--- src/rtl/z16_mem_arbiter_if.sv ---
// Bus bundle joining the instruction and data requesters, the arbiter and the memory.
// The slave modport is the arbiter's view. The master modport is the environment's view.
interface z16_mem_arbiter_if;
    logic        i_i_req;
    logic [15:0] i_i_addr;
    logic        o_i_gnt;
    logic        o_i_rvalid;
    logic [15:0] o_i_rdata;

    logic        i_d_req;
    logic        i_d_wen;
    logic        i_d_lock;
    logic [15:0] i_d_addr;
    logic [15:0] i_d_wdata;
    logic        o_d_gnt;
    logic        o_d_rvalid;
    logic [15:0] o_d_rdata;

    logic        o_mem_en;
    logic        o_mem_wen;
    logic [15:0] o_mem_addr;
    logic [15:0] o_mem_wdata;
    logic [15:0] i_mem_rdata;

    modport slave (
        input  i_i_req, i_i_addr, i_d_req, i_d_wen, i_d_lock, i_d_addr, i_d_wdata, i_mem_rdata,
        output o_i_gnt, o_i_rvalid, o_i_rdata, o_d_gnt, o_d_rvalid, o_d_rdata,
        output o_mem_en, o_mem_wen, o_mem_addr, o_mem_wdata
    );

    modport master (
        output i_i_req, i_i_addr, i_d_req, i_d_wen, i_d_lock, i_d_addr, i_d_wdata, i_mem_rdata,
        input  o_i_gnt, o_i_rvalid, o_i_rdata, o_d_gnt, o_d_rvalid, o_d_rdata,
        input  o_mem_en, o_mem_wen, o_mem_addr, o_mem_wdata
    );
endinterface

--- src/rtl/z16_mem_arbiter.sv ---
// Instruction/data memory arbiter. It has a starvation guard for the instruction port and a bus lock for the data port.
// state | meaning
// ARB   | normal arbitration: D preferred unless I has waited MAX_WAIT cycles
// LOCK  | data port owns the bus; only D may be granted
module z16_mem_arbiter #(
    parameter int MAX_WAIT = 4
) (
    input  logic                  i_clk,
    input  logic                  i_rst_n,
    z16_mem_arbiter_if.slave      bus
);

    localparam logic [3:0] LP_MAX_WAIT = 4'(MAX_WAIT);

    typedef enum logic {
        ST_ARB  = 1'b0,
        ST_LOCK = 1'b1
    } state_t;

    state_t      r_state;
    state_t      w_state_nxt;
    logic [3:0]  r_starve_cnt;
    logic        w_i_gnt;
    logic        w_d_gnt;

    logic        r_mem_en;
    logic        r_mem_wen;
    logic [15:0] r_mem_addr;
    logic [15:0] r_mem_wdata;
    logic        r_s1_port;
    logic        r_s1_rd;
    logic        r_s2_valid;
    logic        r_s2_port;
    logic        w_i_rvalid;
    logic        w_d_rvalid;

    always_ff @(posedge i_clk or negedge i_rst_n) begin
        if (!i_rst_n) begin
            r_state <= ST_ARB;
        end else begin
            r_state <= w_state_nxt;
        end
    end

    always_comb begin
        w_state_nxt = r_state;
        w_i_gnt     = 1'b0;
        w_d_gnt     = 1'b0;
        case (r_state)
            ST_ARB: begin
                if (r_starve_cnt >= LP_MAX_WAIT && bus.i_i_req) begin
                    w_i_gnt = 1'b1;
                end else if (bus.i_d_req) begin
                    w_d_gnt = 1'b1;
                end else if (bus.i_i_req) begin
                    w_i_gnt = 1'b1;
                end
                if (w_d_gnt && bus.i_d_lock) begin
                    w_state_nxt = ST_LOCK;
                end
            end
            ST_LOCK: begin
                w_d_gnt = bus.i_d_req;
                if (!bus.i_d_lock) begin
                    w_state_nxt = ST_ARB;
                end
            end
            default: w_state_nxt = ST_ARB;
        endcase
    end

    // The wait counter keeps running while the bus is locked.
    // This lets I win the first ARB cycle after the lock is released.
    always_ff @(posedge i_clk or negedge i_rst_n) begin
        if (!i_rst_n) begin
            r_starve_cnt <= 4'd0;
        end else if (w_i_gnt) begin
            r_starve_cnt <= 4'd0;
        end else if (bus.i_i_req && r_starve_cnt != 4'hF) begin
            r_starve_cnt <= r_starve_cnt + 4'd1;
        end
    end

    // Stage 1 is the memory command together with its owner tag.
    // Stage 2 marks the cycle in which read data returns.
    always_ff @(posedge i_clk or negedge i_rst_n) begin
        if (!i_rst_n) begin
            r_mem_en    <= 1'b0;
            r_mem_wen   <= 1'b0;
            r_mem_addr  <= 16'h0000;
            r_mem_wdata <= 16'h0000;
            r_s1_port   <= 1'b0;
            r_s1_rd     <= 1'b0;
            r_s2_valid  <= 1'b0;
            r_s2_port   <= 1'b0;
        end else begin
            r_mem_en    <= w_i_gnt | w_d_gnt;
            r_mem_wen   <= w_d_gnt & bus.i_d_wen;
            r_mem_addr  <= w_d_gnt ? bus.i_d_addr : (w_i_gnt ? bus.i_i_addr : 16'h0000);
            r_mem_wdata <= w_d_gnt ? bus.i_d_wdata : 16'h0000;
            r_s1_port   <= w_d_gnt;
            r_s1_rd     <= ~(w_d_gnt & bus.i_d_wen);
            r_s2_valid  <= r_mem_en & r_s1_rd;
            r_s2_port   <= r_s1_port;
        end
    end

    assign w_i_rvalid      = r_s2_valid & ~r_s2_port;
    assign w_d_rvalid      = r_s2_valid & r_s2_port;

    assign bus.o_i_gnt     = w_i_gnt & i_rst_n;
    assign bus.o_d_gnt     = w_d_gnt & i_rst_n;
    assign bus.o_i_rvalid  = w_i_rvalid;
    assign bus.o_d_rvalid  = w_d_rvalid;
    assign bus.o_i_rdata   = w_i_rvalid ? bus.i_mem_rdata : 16'h0000;
    assign bus.o_d_rdata   = w_d_rvalid ? bus.i_mem_rdata : 16'h0000;
    assign bus.o_mem_en    = r_mem_en;
    assign bus.o_mem_wen   = r_mem_wen;
    assign bus.o_mem_addr  = r_mem_addr;
    assign bus.o_mem_wdata = r_mem_wdata;

endmodule

--- src/flat_wrapper.sv ---
// flat-port wrapper written by rule: the top's interface ports become plain ports
module z16_mem_arbiter_flat 
#(
    parameter int MAX_WAIT = 4
)
  (i_clk, i_rst_n, bus_i_i_req, bus_i_i_addr, bus_i_d_req, bus_i_d_wen, bus_i_d_lock, bus_i_d_addr, bus_i_d_wdata, bus_i_mem_rdata, bus_o_i_gnt, bus_o_i_rvalid, bus_o_i_rdata, bus_o_d_gnt, bus_o_d_rvalid, bus_o_d_rdata, bus_o_mem_en, bus_o_mem_wen, bus_o_mem_addr, bus_o_mem_wdata);
  z16_mem_arbiter_if bus_i ();
  input  logic i_clk;
  input  logic i_rst_n;
  input wire logic [$bits(bus_i.i_i_req)-1:0] bus_i_i_req;
  input wire logic [$bits(bus_i.i_i_addr)-1:0] bus_i_i_addr;
  input wire logic [$bits(bus_i.i_d_req)-1:0] bus_i_d_req;
  input wire logic [$bits(bus_i.i_d_wen)-1:0] bus_i_d_wen;
  input wire logic [$bits(bus_i.i_d_lock)-1:0] bus_i_d_lock;
  input wire logic [$bits(bus_i.i_d_addr)-1:0] bus_i_d_addr;
  input wire logic [$bits(bus_i.i_d_wdata)-1:0] bus_i_d_wdata;
  input wire logic [$bits(bus_i.i_mem_rdata)-1:0] bus_i_mem_rdata;
  output wire logic [$bits(bus_i.o_i_gnt)-1:0] bus_o_i_gnt;
  output wire logic [$bits(bus_i.o_i_rvalid)-1:0] bus_o_i_rvalid;
  output wire logic [$bits(bus_i.o_i_rdata)-1:0] bus_o_i_rdata;
  output wire logic [$bits(bus_i.o_d_gnt)-1:0] bus_o_d_gnt;
  output wire logic [$bits(bus_i.o_d_rvalid)-1:0] bus_o_d_rvalid;
  output wire logic [$bits(bus_i.o_d_rdata)-1:0] bus_o_d_rdata;
  output wire logic [$bits(bus_i.o_mem_en)-1:0] bus_o_mem_en;
  output wire logic [$bits(bus_i.o_mem_wen)-1:0] bus_o_mem_wen;
  output wire logic [$bits(bus_i.o_mem_addr)-1:0] bus_o_mem_addr;
  output wire logic [$bits(bus_i.o_mem_wdata)-1:0] bus_o_mem_wdata;
  assign bus_i.i_i_req = bus_i_i_req;
  assign bus_i.i_i_addr = bus_i_i_addr;
  assign bus_i.i_d_req = bus_i_d_req;
  assign bus_i.i_d_wen = bus_i_d_wen;
  assign bus_i.i_d_lock = bus_i_d_lock;
  assign bus_i.i_d_addr = bus_i_d_addr;
  assign bus_i.i_d_wdata = bus_i_d_wdata;
  assign bus_i.i_mem_rdata = bus_i_mem_rdata;
  assign bus_o_i_gnt = bus_i.o_i_gnt;
  assign bus_o_i_rvalid = bus_i.o_i_rvalid;
  assign bus_o_i_rdata = bus_i.o_i_rdata;
  assign bus_o_d_gnt = bus_i.o_d_gnt;
  assign bus_o_d_rvalid = bus_i.o_d_rvalid;
  assign bus_o_d_rdata = bus_i.o_d_rdata;
  assign bus_o_mem_en = bus_i.o_mem_en;
  assign bus_o_mem_wen = bus_i.o_mem_wen;
  assign bus_o_mem_addr = bus_i.o_mem_addr;
  assign bus_o_mem_wdata = bus_i.o_mem_wdata;
  z16_mem_arbiter #(.MAX_WAIT(MAX_WAIT)) u_core (.i_clk(i_clk), .i_rst_n(i_rst_n), .bus(bus_i));
endmodule
--- config.mk ---
export PLATFORM = ihp-sg13g2
export DESIGN_NAME = z16_mem_arbiter_flat
export DESIGN_NICKNAME = d
export VERILOG_FILES = /design/src/rtl/z16_mem_arbiter_if.sv /design/src/rtl/z16_mem_arbiter.sv /design/src/flat_wrapper.sv
export SDC_FILE = /design/constraint.sdc
export NUM_CORES = 1
export LEC_CHECK = 0
export BUFFER_PORTS_ARGS = -buffer_cell sg13g2_buf_1
export CORE_UTILIZATION = 30
export DETAILED_ROUTE_END_ITERATION = 6
export SETUP_SLACK_MARGIN = 0.2
export SYNTH_ARGS = -nofsm -noshare
export SYNTH_HDL_FRONTEND = slang
export SYNTH_SLANG_ARGS = --single-unit
export TNS_END_PERCENT = 1
--- constraint.sdc ---
create_clock -name i_clk -period 1 [get_ports i_clk]
set_clock_uncertainty 0.15 [all_clocks]
set_input_delay 0.05 -clock i_clk [delete_from_list [all_inputs] [get_ports i_clk]]
set_output_delay 0.05 -clock i_clk [all_outputs]
set_load 0.1 [all_outputs]
==> summary.txt, run 1 <==
Run status
  – Status: complete, but fails checks
  – Failing checks: hold timing, setup timing

Place
  – Port Buf Inserts: ~140
  – GP Congestion: 0.568
  – Placed cell count: 324
  – HPWL after detailed placement: 7.69 mm

CTS
  – TritonCTS Buffers: 9
  – H-Tree Depth: 3
  – Clock latency on the worst-skew pair: 0.23 ns
  – Root buffer cell: buf_4
  – Clock Sinks: 43
  – CTS tree: built
  – Clk buf depth: 2
  – Reg clk slew, reported paths: 0.05 ns
  – Cts-stage hold buffer count: 52

Layout
  – Synth-to-Final Area Change: 100%
  – Finished Layout Cells: 391
  – Ant. Diodes: 0
  – Share of cells above drive strength 1: 34.5%
  – # nets final: 458

GRT
  – Metal4 usage: less than 1%
  – Largest net degree at the start of global routing: 9
  – Grt peak-use layer: Metal2
  – Global-route wire length before repair: 15.6 mm
  – GR Layer Usage Metal3: 11.3%
  – GRT Total Usage: 7.23%
  – Vias in the first global route: 2,042
  – Remaining global-route overflow: 0
  – GR Util Metal2: a little under a fifth
  – Initial antenna violation count: 0

Synth
  – Register bit total from synthesis: 43
  – Area contributors post-synth: dfrbpq_1 (61%), and2_1 (18%), mux2_1 (4.8%)
  – Synthesized area per cell: 20.8 sq um
  – Most common cell in the synthesized netlist: and2_1
  – Part of the Yosys area used for sequential elements: around 60%
  – Syn Nets: roughly 240
  – Synth Warn #: 1
  – Mapped Area: 3430 sq um
  – Yosys top cell area share: about three fifths
  – Ys flop type: dfrbpq_1
  – Synth unique cells: 22
  – Gate Count Post-Synth: 165
  – Top post-synthesis cells by count: and2_1 (70), dfrbpq_1 (43), mux2_1 (9)
  – Most area-hungry cell type in the Yosys netlist: dfrbpq_1

Setup path
  – R2r setup slk: -0.10 ns
  – Setup crit end kind: output pin
  – WP depth: 6
  – Maximum fanout along the worst path: 2
  – CP max stage delay: 0.19 ns
  – Reg2reg start: u_core.r_starve_cnt[3]
  – CP delay by family, top: buffers and inverters
  – Critical Path AT: 0.96 ns
  – CP Capture Point: bus_o_d_gnt
  – FF-to-FF path depth: 7
  – CP cell instances: or2_1, buf_1, a21oi_2, buf_8, and2_2, buf_8
  – Buf+Inv Stages, Crit Path: 3
  – Slowest-stage cell, CP: dfrbpq_2
  – Crit path required time: 0.80 ns
  – FF-to-FF End: u_core.bus.o_mem_wdata[13]
  – Critical path type: register to output pin
  – Crit. Startpoint: u_core.r_starve_cnt[3]
  – CP dominant cell by count: buf_8
  – CP Launch Type: register

Timing
  – Max Clk Rate: 860 MHz
  – Headroom to the max-slew limit: between 90% and 100%
  – Fin worst setup slack: -0.163 ns
  – RSZ-0062 raised after global routing: yes
  – Final Critical Period: ~1.2 ns
  – Worst slew pin tran: 0.193 ns
  – Count of final setup violators: 67
  – Final Hold Fails: 3
  – Max-fanout violation count: 0
  – Period utilization: 116%
  – Final slew viol count: 0
  – Smallest hold slack: -0.0353 ns

Die
  – Initial core utilization: 31.6%
  – Core area: 10,900 sq um
  – DIE WIDTH: 142 um
  – # IOs: 140
  – Die Ht: 142 um
  – Tapcells: 0
  – Row count: 27
  – Die footprint: 20,200 sq um

Pwr
  – Pwr Total: about 0.0061 W
  – Leak Pwr: 340 nW
  – P per Cell Area: roughly 890 nW/um^2
  – Worst VDD drop: 8620 uV

Routing
  – Post-route ant nets: 0
  – WL final: 10.7 mm
  – DRT Pass-1 Iters: 4
  – 1st-iter DRT viols: between 100 and 150
  – Vias post-DR: 1,896
  – Drc violations: 0
  – Vias per cell: 4.85
  – Avg WL per Cell: 27.3 um

Worst hold path
  – Hold WC Path Type: input port to register

Run
  – MaxCap Viol Count: 0
==> per-stage QoR <==
step           hold WS, ns  cell area [sq um]  setup WS [ns]  util (%)  setup TNS [ns]
2_1_floorplan      -0.0357               3500        -0.0386         -          -0.438
3_3_place_gp        0.0344               5290        -0.0484      48.7          -0.608
3_5_place_dp        0.0388               5290        -0.0563      48.7          -0.710
4_1_cts            -0.0463               6540         -0.178      60.1           -5.41
5_1_grt            -0.0343               6870         -0.234      63.2           -8.78
6_report           -0.0353               6870         -0.163      63.2           -4.58
==> state kept, by name, indices dropped and copies added (netlist names) <==
| register | flops |
|---|---|
| u_core.bus.o_mem_addr | 16 |
| u_core.bus.o_mem_wdata | 16 |
| u_core.r_starve_cnt | 4 |
| u_core.bus.o_mem_en | 1 |
| u_core.bus.o_mem_wen | 1 |
| u_core.r_s1_port | 1 |
| u_core.r_s1_rd | 1 |
| u_core.r_s2_port | 1 |
| u_core.r_s2_valid | 1 |
| u_core.r_state | 1 |
==> placed cells by master, fill, tap and decap left out, drive strengths merged <==
cell type / n
a21oi: 4
inv: 7
nor2b: 2
dlygate4sd3: 52
nor3: 2
nand3: 2
nand4: 1
nand2: 3
or2: 1
and4: 1
buf: 178
and2: 70
dfrbpq: 43
and3: 1
o21ai: 2
nand2b: 2
nor2: 3
mux2: 17
==> worst min path at each step <==
stage | startpoint | end | slack [ns] | cells past startpoint
after floorplan | bus_i_d_wen | u_core.r_s1_rd | -0.04 | 1
after global placement | u_core.r_s1_port | u_core.r_s2_port | 0.03 | 0
after detailed placement | u_core.r_s1_port | u_core.r_s2_port | 0.04 | 0
after CTS | bus_i_i_req | u_core.bus.o_mem_en | -0.05 | 4
after global routing | bus_i_i_req | u_core.bus.o_mem_en | -0.03 | 4
final | bus_i_i_req | u_core.bus.o_mem_en | -0.04 | 4
==> layout make-up <==
type	count	area [sq um]
clock buffer	9	131
clock inverter	5	27.2
fill	518	4000
inverter	2	12.7
multi-input combinational	111	1240
sequential	43	2110
timing repair buffer	221	3350
==> where the power goes <==
part           switching (W)  internal, W
logic                0.00150      0.00113
clock network       0.000379     0.000345
registers           0.000103      0.00265
total                0.00198      0.00413
==> layer usage <==
layer   vias up  routed length [um]
Metal4        0                 137
Metal3       22                4660
Metal5        -                   0
Metal2      859                5890
Metal1     1015                   -
==> cells by family (layout without fill, tap and decap cells) <==
family | after synthesis | in the layout | share of synthesized area [%]
flip-flops | 43 | 43 | 61.3
AND/OR/NAND/NOR | 88 | 88 | 23.3
buffers and inverters | 11 | 237 | 4.33
multiplexers | 17 | 17 | 9.40
AO/OA/AOI/OAI | 6 | 6 | 1.58
==> worst register-to-register path: stages (launching register included) <==
cell and delay [ns]:
dfrbpq_2 0.19, or2_1 0.11, buf_1 0.07, a21oi_2 0.07
buf_8 0.08, buf_2 0.11, buf_8 0.10, and2_1 0.09
==> repair_timing <==
| action | CTS | global route |
|---|---|---|
| hold endpoints to repair | 39 | 2 |
| setup buffers | 1 | 0 |
| pin swaps | 9 | 2 |
| resized for setup | 45 | 40 |
| endpoints found under the setup margin | 110 | 106 |
Power figures use the tool's default switching activity.
==> run 2, diff against run 1 <==
CORE_UTILIZATION = 43   (was 30)
PLACE_DENSITY = 0.81   (was default)
clock period = 1.2 ns   (was 1 ns; I/O delays follow)
==> run 2 against run 1 <==
Compared with the run above:
- highest routed layer unchanged
- final cell count decreased by 0.77%
- routed wire length increased by 10%
- the run now ends clean
- sequential power decreased by 17%
- via count increased by 6.0%
==> summary.txt, run 2 (synthesis results as in run 1) <==
Run status
  – Status: finished, final reports clean

Layout
  – Ant. Diodes: 0
  – Fillers: 218
  – Most common cell after layout, fill and taps aside: buf_1
  – Most frequent cells in the layout: buf_1 (95), dlygate4sd3_1 (51), and2_1 (49), dfrbpq_1 (39), buf_8 (32)
  – Sequential cell area: 2110 sq um
  – # nets final: 455
  – Synth-to-Final Area Change: 94.4%
  – Multi-input gate area: 1230 sq um
  – Final Instance Area: roughly 6700 sq um
  – Share of cells above drive strength 1: 30.7%

Worst hold path
  – Hold WC Path Type: input port to asynchronous set/reset pin

GRT
  – Remaining global-route overflow: 0
  – Metal4 usage: 0.854%
  – GR Layer Usage Metal3: 13.5%
  – Global-route wire length before repair: roughly 16 mm
  – Vias in the first global route: approximately 2,000
  – Grt peak-use layer: Metal2
  – Initial antenna violation count: 0
  – GR Util Metal2: 26.5%
  – GRT Total Usage: 9.76%
  – Largest net degree at the start of global routing: 9

Pwr
  – P_sw: 0.00169 W
  – Combinational power share: 42.4%
  – Sequential power share: about 46%
  – Worst VDD drop: 6660 uV
  – Switching Fraction: 33.6%
  – Pwr Total: 0.00501 W
  – Leak Pwr: 161 nW
  – Cell internal pwr: 0.00333 W
  – P per Cell Area: 751 nW/um^2
  – Clock power frac: between 10% and 20%

Place
  – Port Buf Inserts: 139
  – Placed Area: 4960 sq um
  – Pre-CTS setup slack: roughly 0.062 ns
  – HPWL after detailed placement: 7.20 mm
  – GP Congestion: 0.571

Die
  – Tapcells: 0
  – DIE WIDTH: 124 um
  – Core area: 7720 sq um
  – Initial core utilization: 44.5%
  – Die footprint: 15,500 sq um
  – # IOs: 140
  – Die Ht: about 120 um
  – Row count: 23

CTS
  – Clock Sinks: 43
  – CTS tree: built
  – TritonCTS Buffers: 9
  – Reg clk slew, reported paths: 0.04 ns
  – Clock latency on the worst-skew pair: 0.23 ns
  – H-Tree Depth: 3
  – Root buffer cell: buf_4
  – Clk buf depth: 2

Setup path
  – CP max stage delay: around 0.20 ns
  – Critical Path AT: 0.95 ns
  – Buf+Inv Stages, Crit Path: 2
  – CP cell instances: nor2b_2, buf_4, and2_1, buf_8
  – Maximum fanout along the worst path: 8
  – CP Launch Type: register
  – Setup crit end kind: output pin
  – Crit path required time: 0.99 ns
  – Slowest-stage cell, CP: dfrbpq_1
  – CP delay by family, top: simple AND/OR/NAND/NOR gates
  – Critical path type: register to output pin

Timing
  – Period utilization: between 90% and 100%
  – Count of final setup violators: 0
  – Final Hold Fails: 0
  – Smallest hold slack: 0.0327 ns
  – Headroom to the max-slew limit: 82.2%
  – Final Critical Period: 1.16 ns
  – Max-fanout violation count: 0
  – Final slew viol count: 0
  – RSZ-0062 raised after global routing: yes
  – Worst slew pin tran: 0.445 ns
  – Setup TNS: 0 ns
  – Max Clk Rate: between 800 and 900 MHz
  – Fin worst setup slack: 0.0366 ns

Run
  – MaxCap Viol Count: 0

Routing
  – Drc violations: 0
  – WL final: 11.8 mm
  – Avg WL per Cell: 30.4 um
  – Post-route ant nets: 0
  – Vias post-DR: 2,010
  – DRT Pass-1 Iters: 4
  – 1st-iter DRT viols: 164
  – Vias per cell: 5.18
==> run 2: worst paths after layout <==
path	startpoint	cells after the start	endpoint	slack (ns)
min in group i_clk	u_core.r_s1_port	0	u_core.r_s2_port	0.05
worst min-delay path	i_rst_n	1	u_core.bus.o_mem_addr[6]	0.03
worst max register to register	u_core.r_starve_cnt[2]	5	u_core.bus.o_mem_addr[13]	0.04
max in group asynchronous	i_rst_n	3	u_core.r_s2_valid	0.56
worst min register to register	u_core.r_s1_port	0	u_core.r_s2_port	0.05
worst max-delay path	u_core.r_s2_valid	4	bus_o_i_rdata[1]	0.04
==> run 2: per-layer routing <==
layer	wire length [um]	vias up
Metal5	0	-
Metal1	-	1005
Metal3	4670	64
Metal4	567	0
Metal2	6570	941
==> run 2: stage by stage <==
| step | utilization [%] | std cells |
|---|---|---|
| after floorplan | - | 165 |
| after global routing | 86.5 | 388 |
| after global placement | 64.2 | 316 |
| after CTS | 79.2 | 384 |
| final | 86.5 | 388 |
| after detailed placement | 64.2 | 316 |
==> run 2: what timing repair did <==
| item | CTS | global route |
|---|---|---|
| hold buffers | 51 | 0 |
| resized for setup | 23 | 60 |
| setup buffers | 3 | 4 |
| pin swaps | 1 | 16 |
| endpoints found under the setup margin | 68 | 88 |
| endpoints found under the hold margin | 36 | 0 |
==> run 2: power groups by stage <==
stage | clock (W) | sequential, W | combinational [W]
after floorplan | 0 | 0.00278 | 0.000777
after global placement | 0 | 0.00229 | 0.00164
after detailed placement | 0 | 0.00230 | 0.00166
after global routing | 0.000679 | 0.00229 | 0.00219
after CTS | 0.000618 | 0.00227 | 0.00183
final | 0.000606 | 0.00228 | 0.00212
==> run 2: cell type report <==
type / count / area share, %
Sequential cell: 43 / 31.7
Clock inverter: 5 / 0.408
Multi-Input combinational cell: 111 / 18.5
Clock buffer: 9 / 1.96
Timing Repair Buffer: 218 / 47.3
Inverter: 2 / 0.190
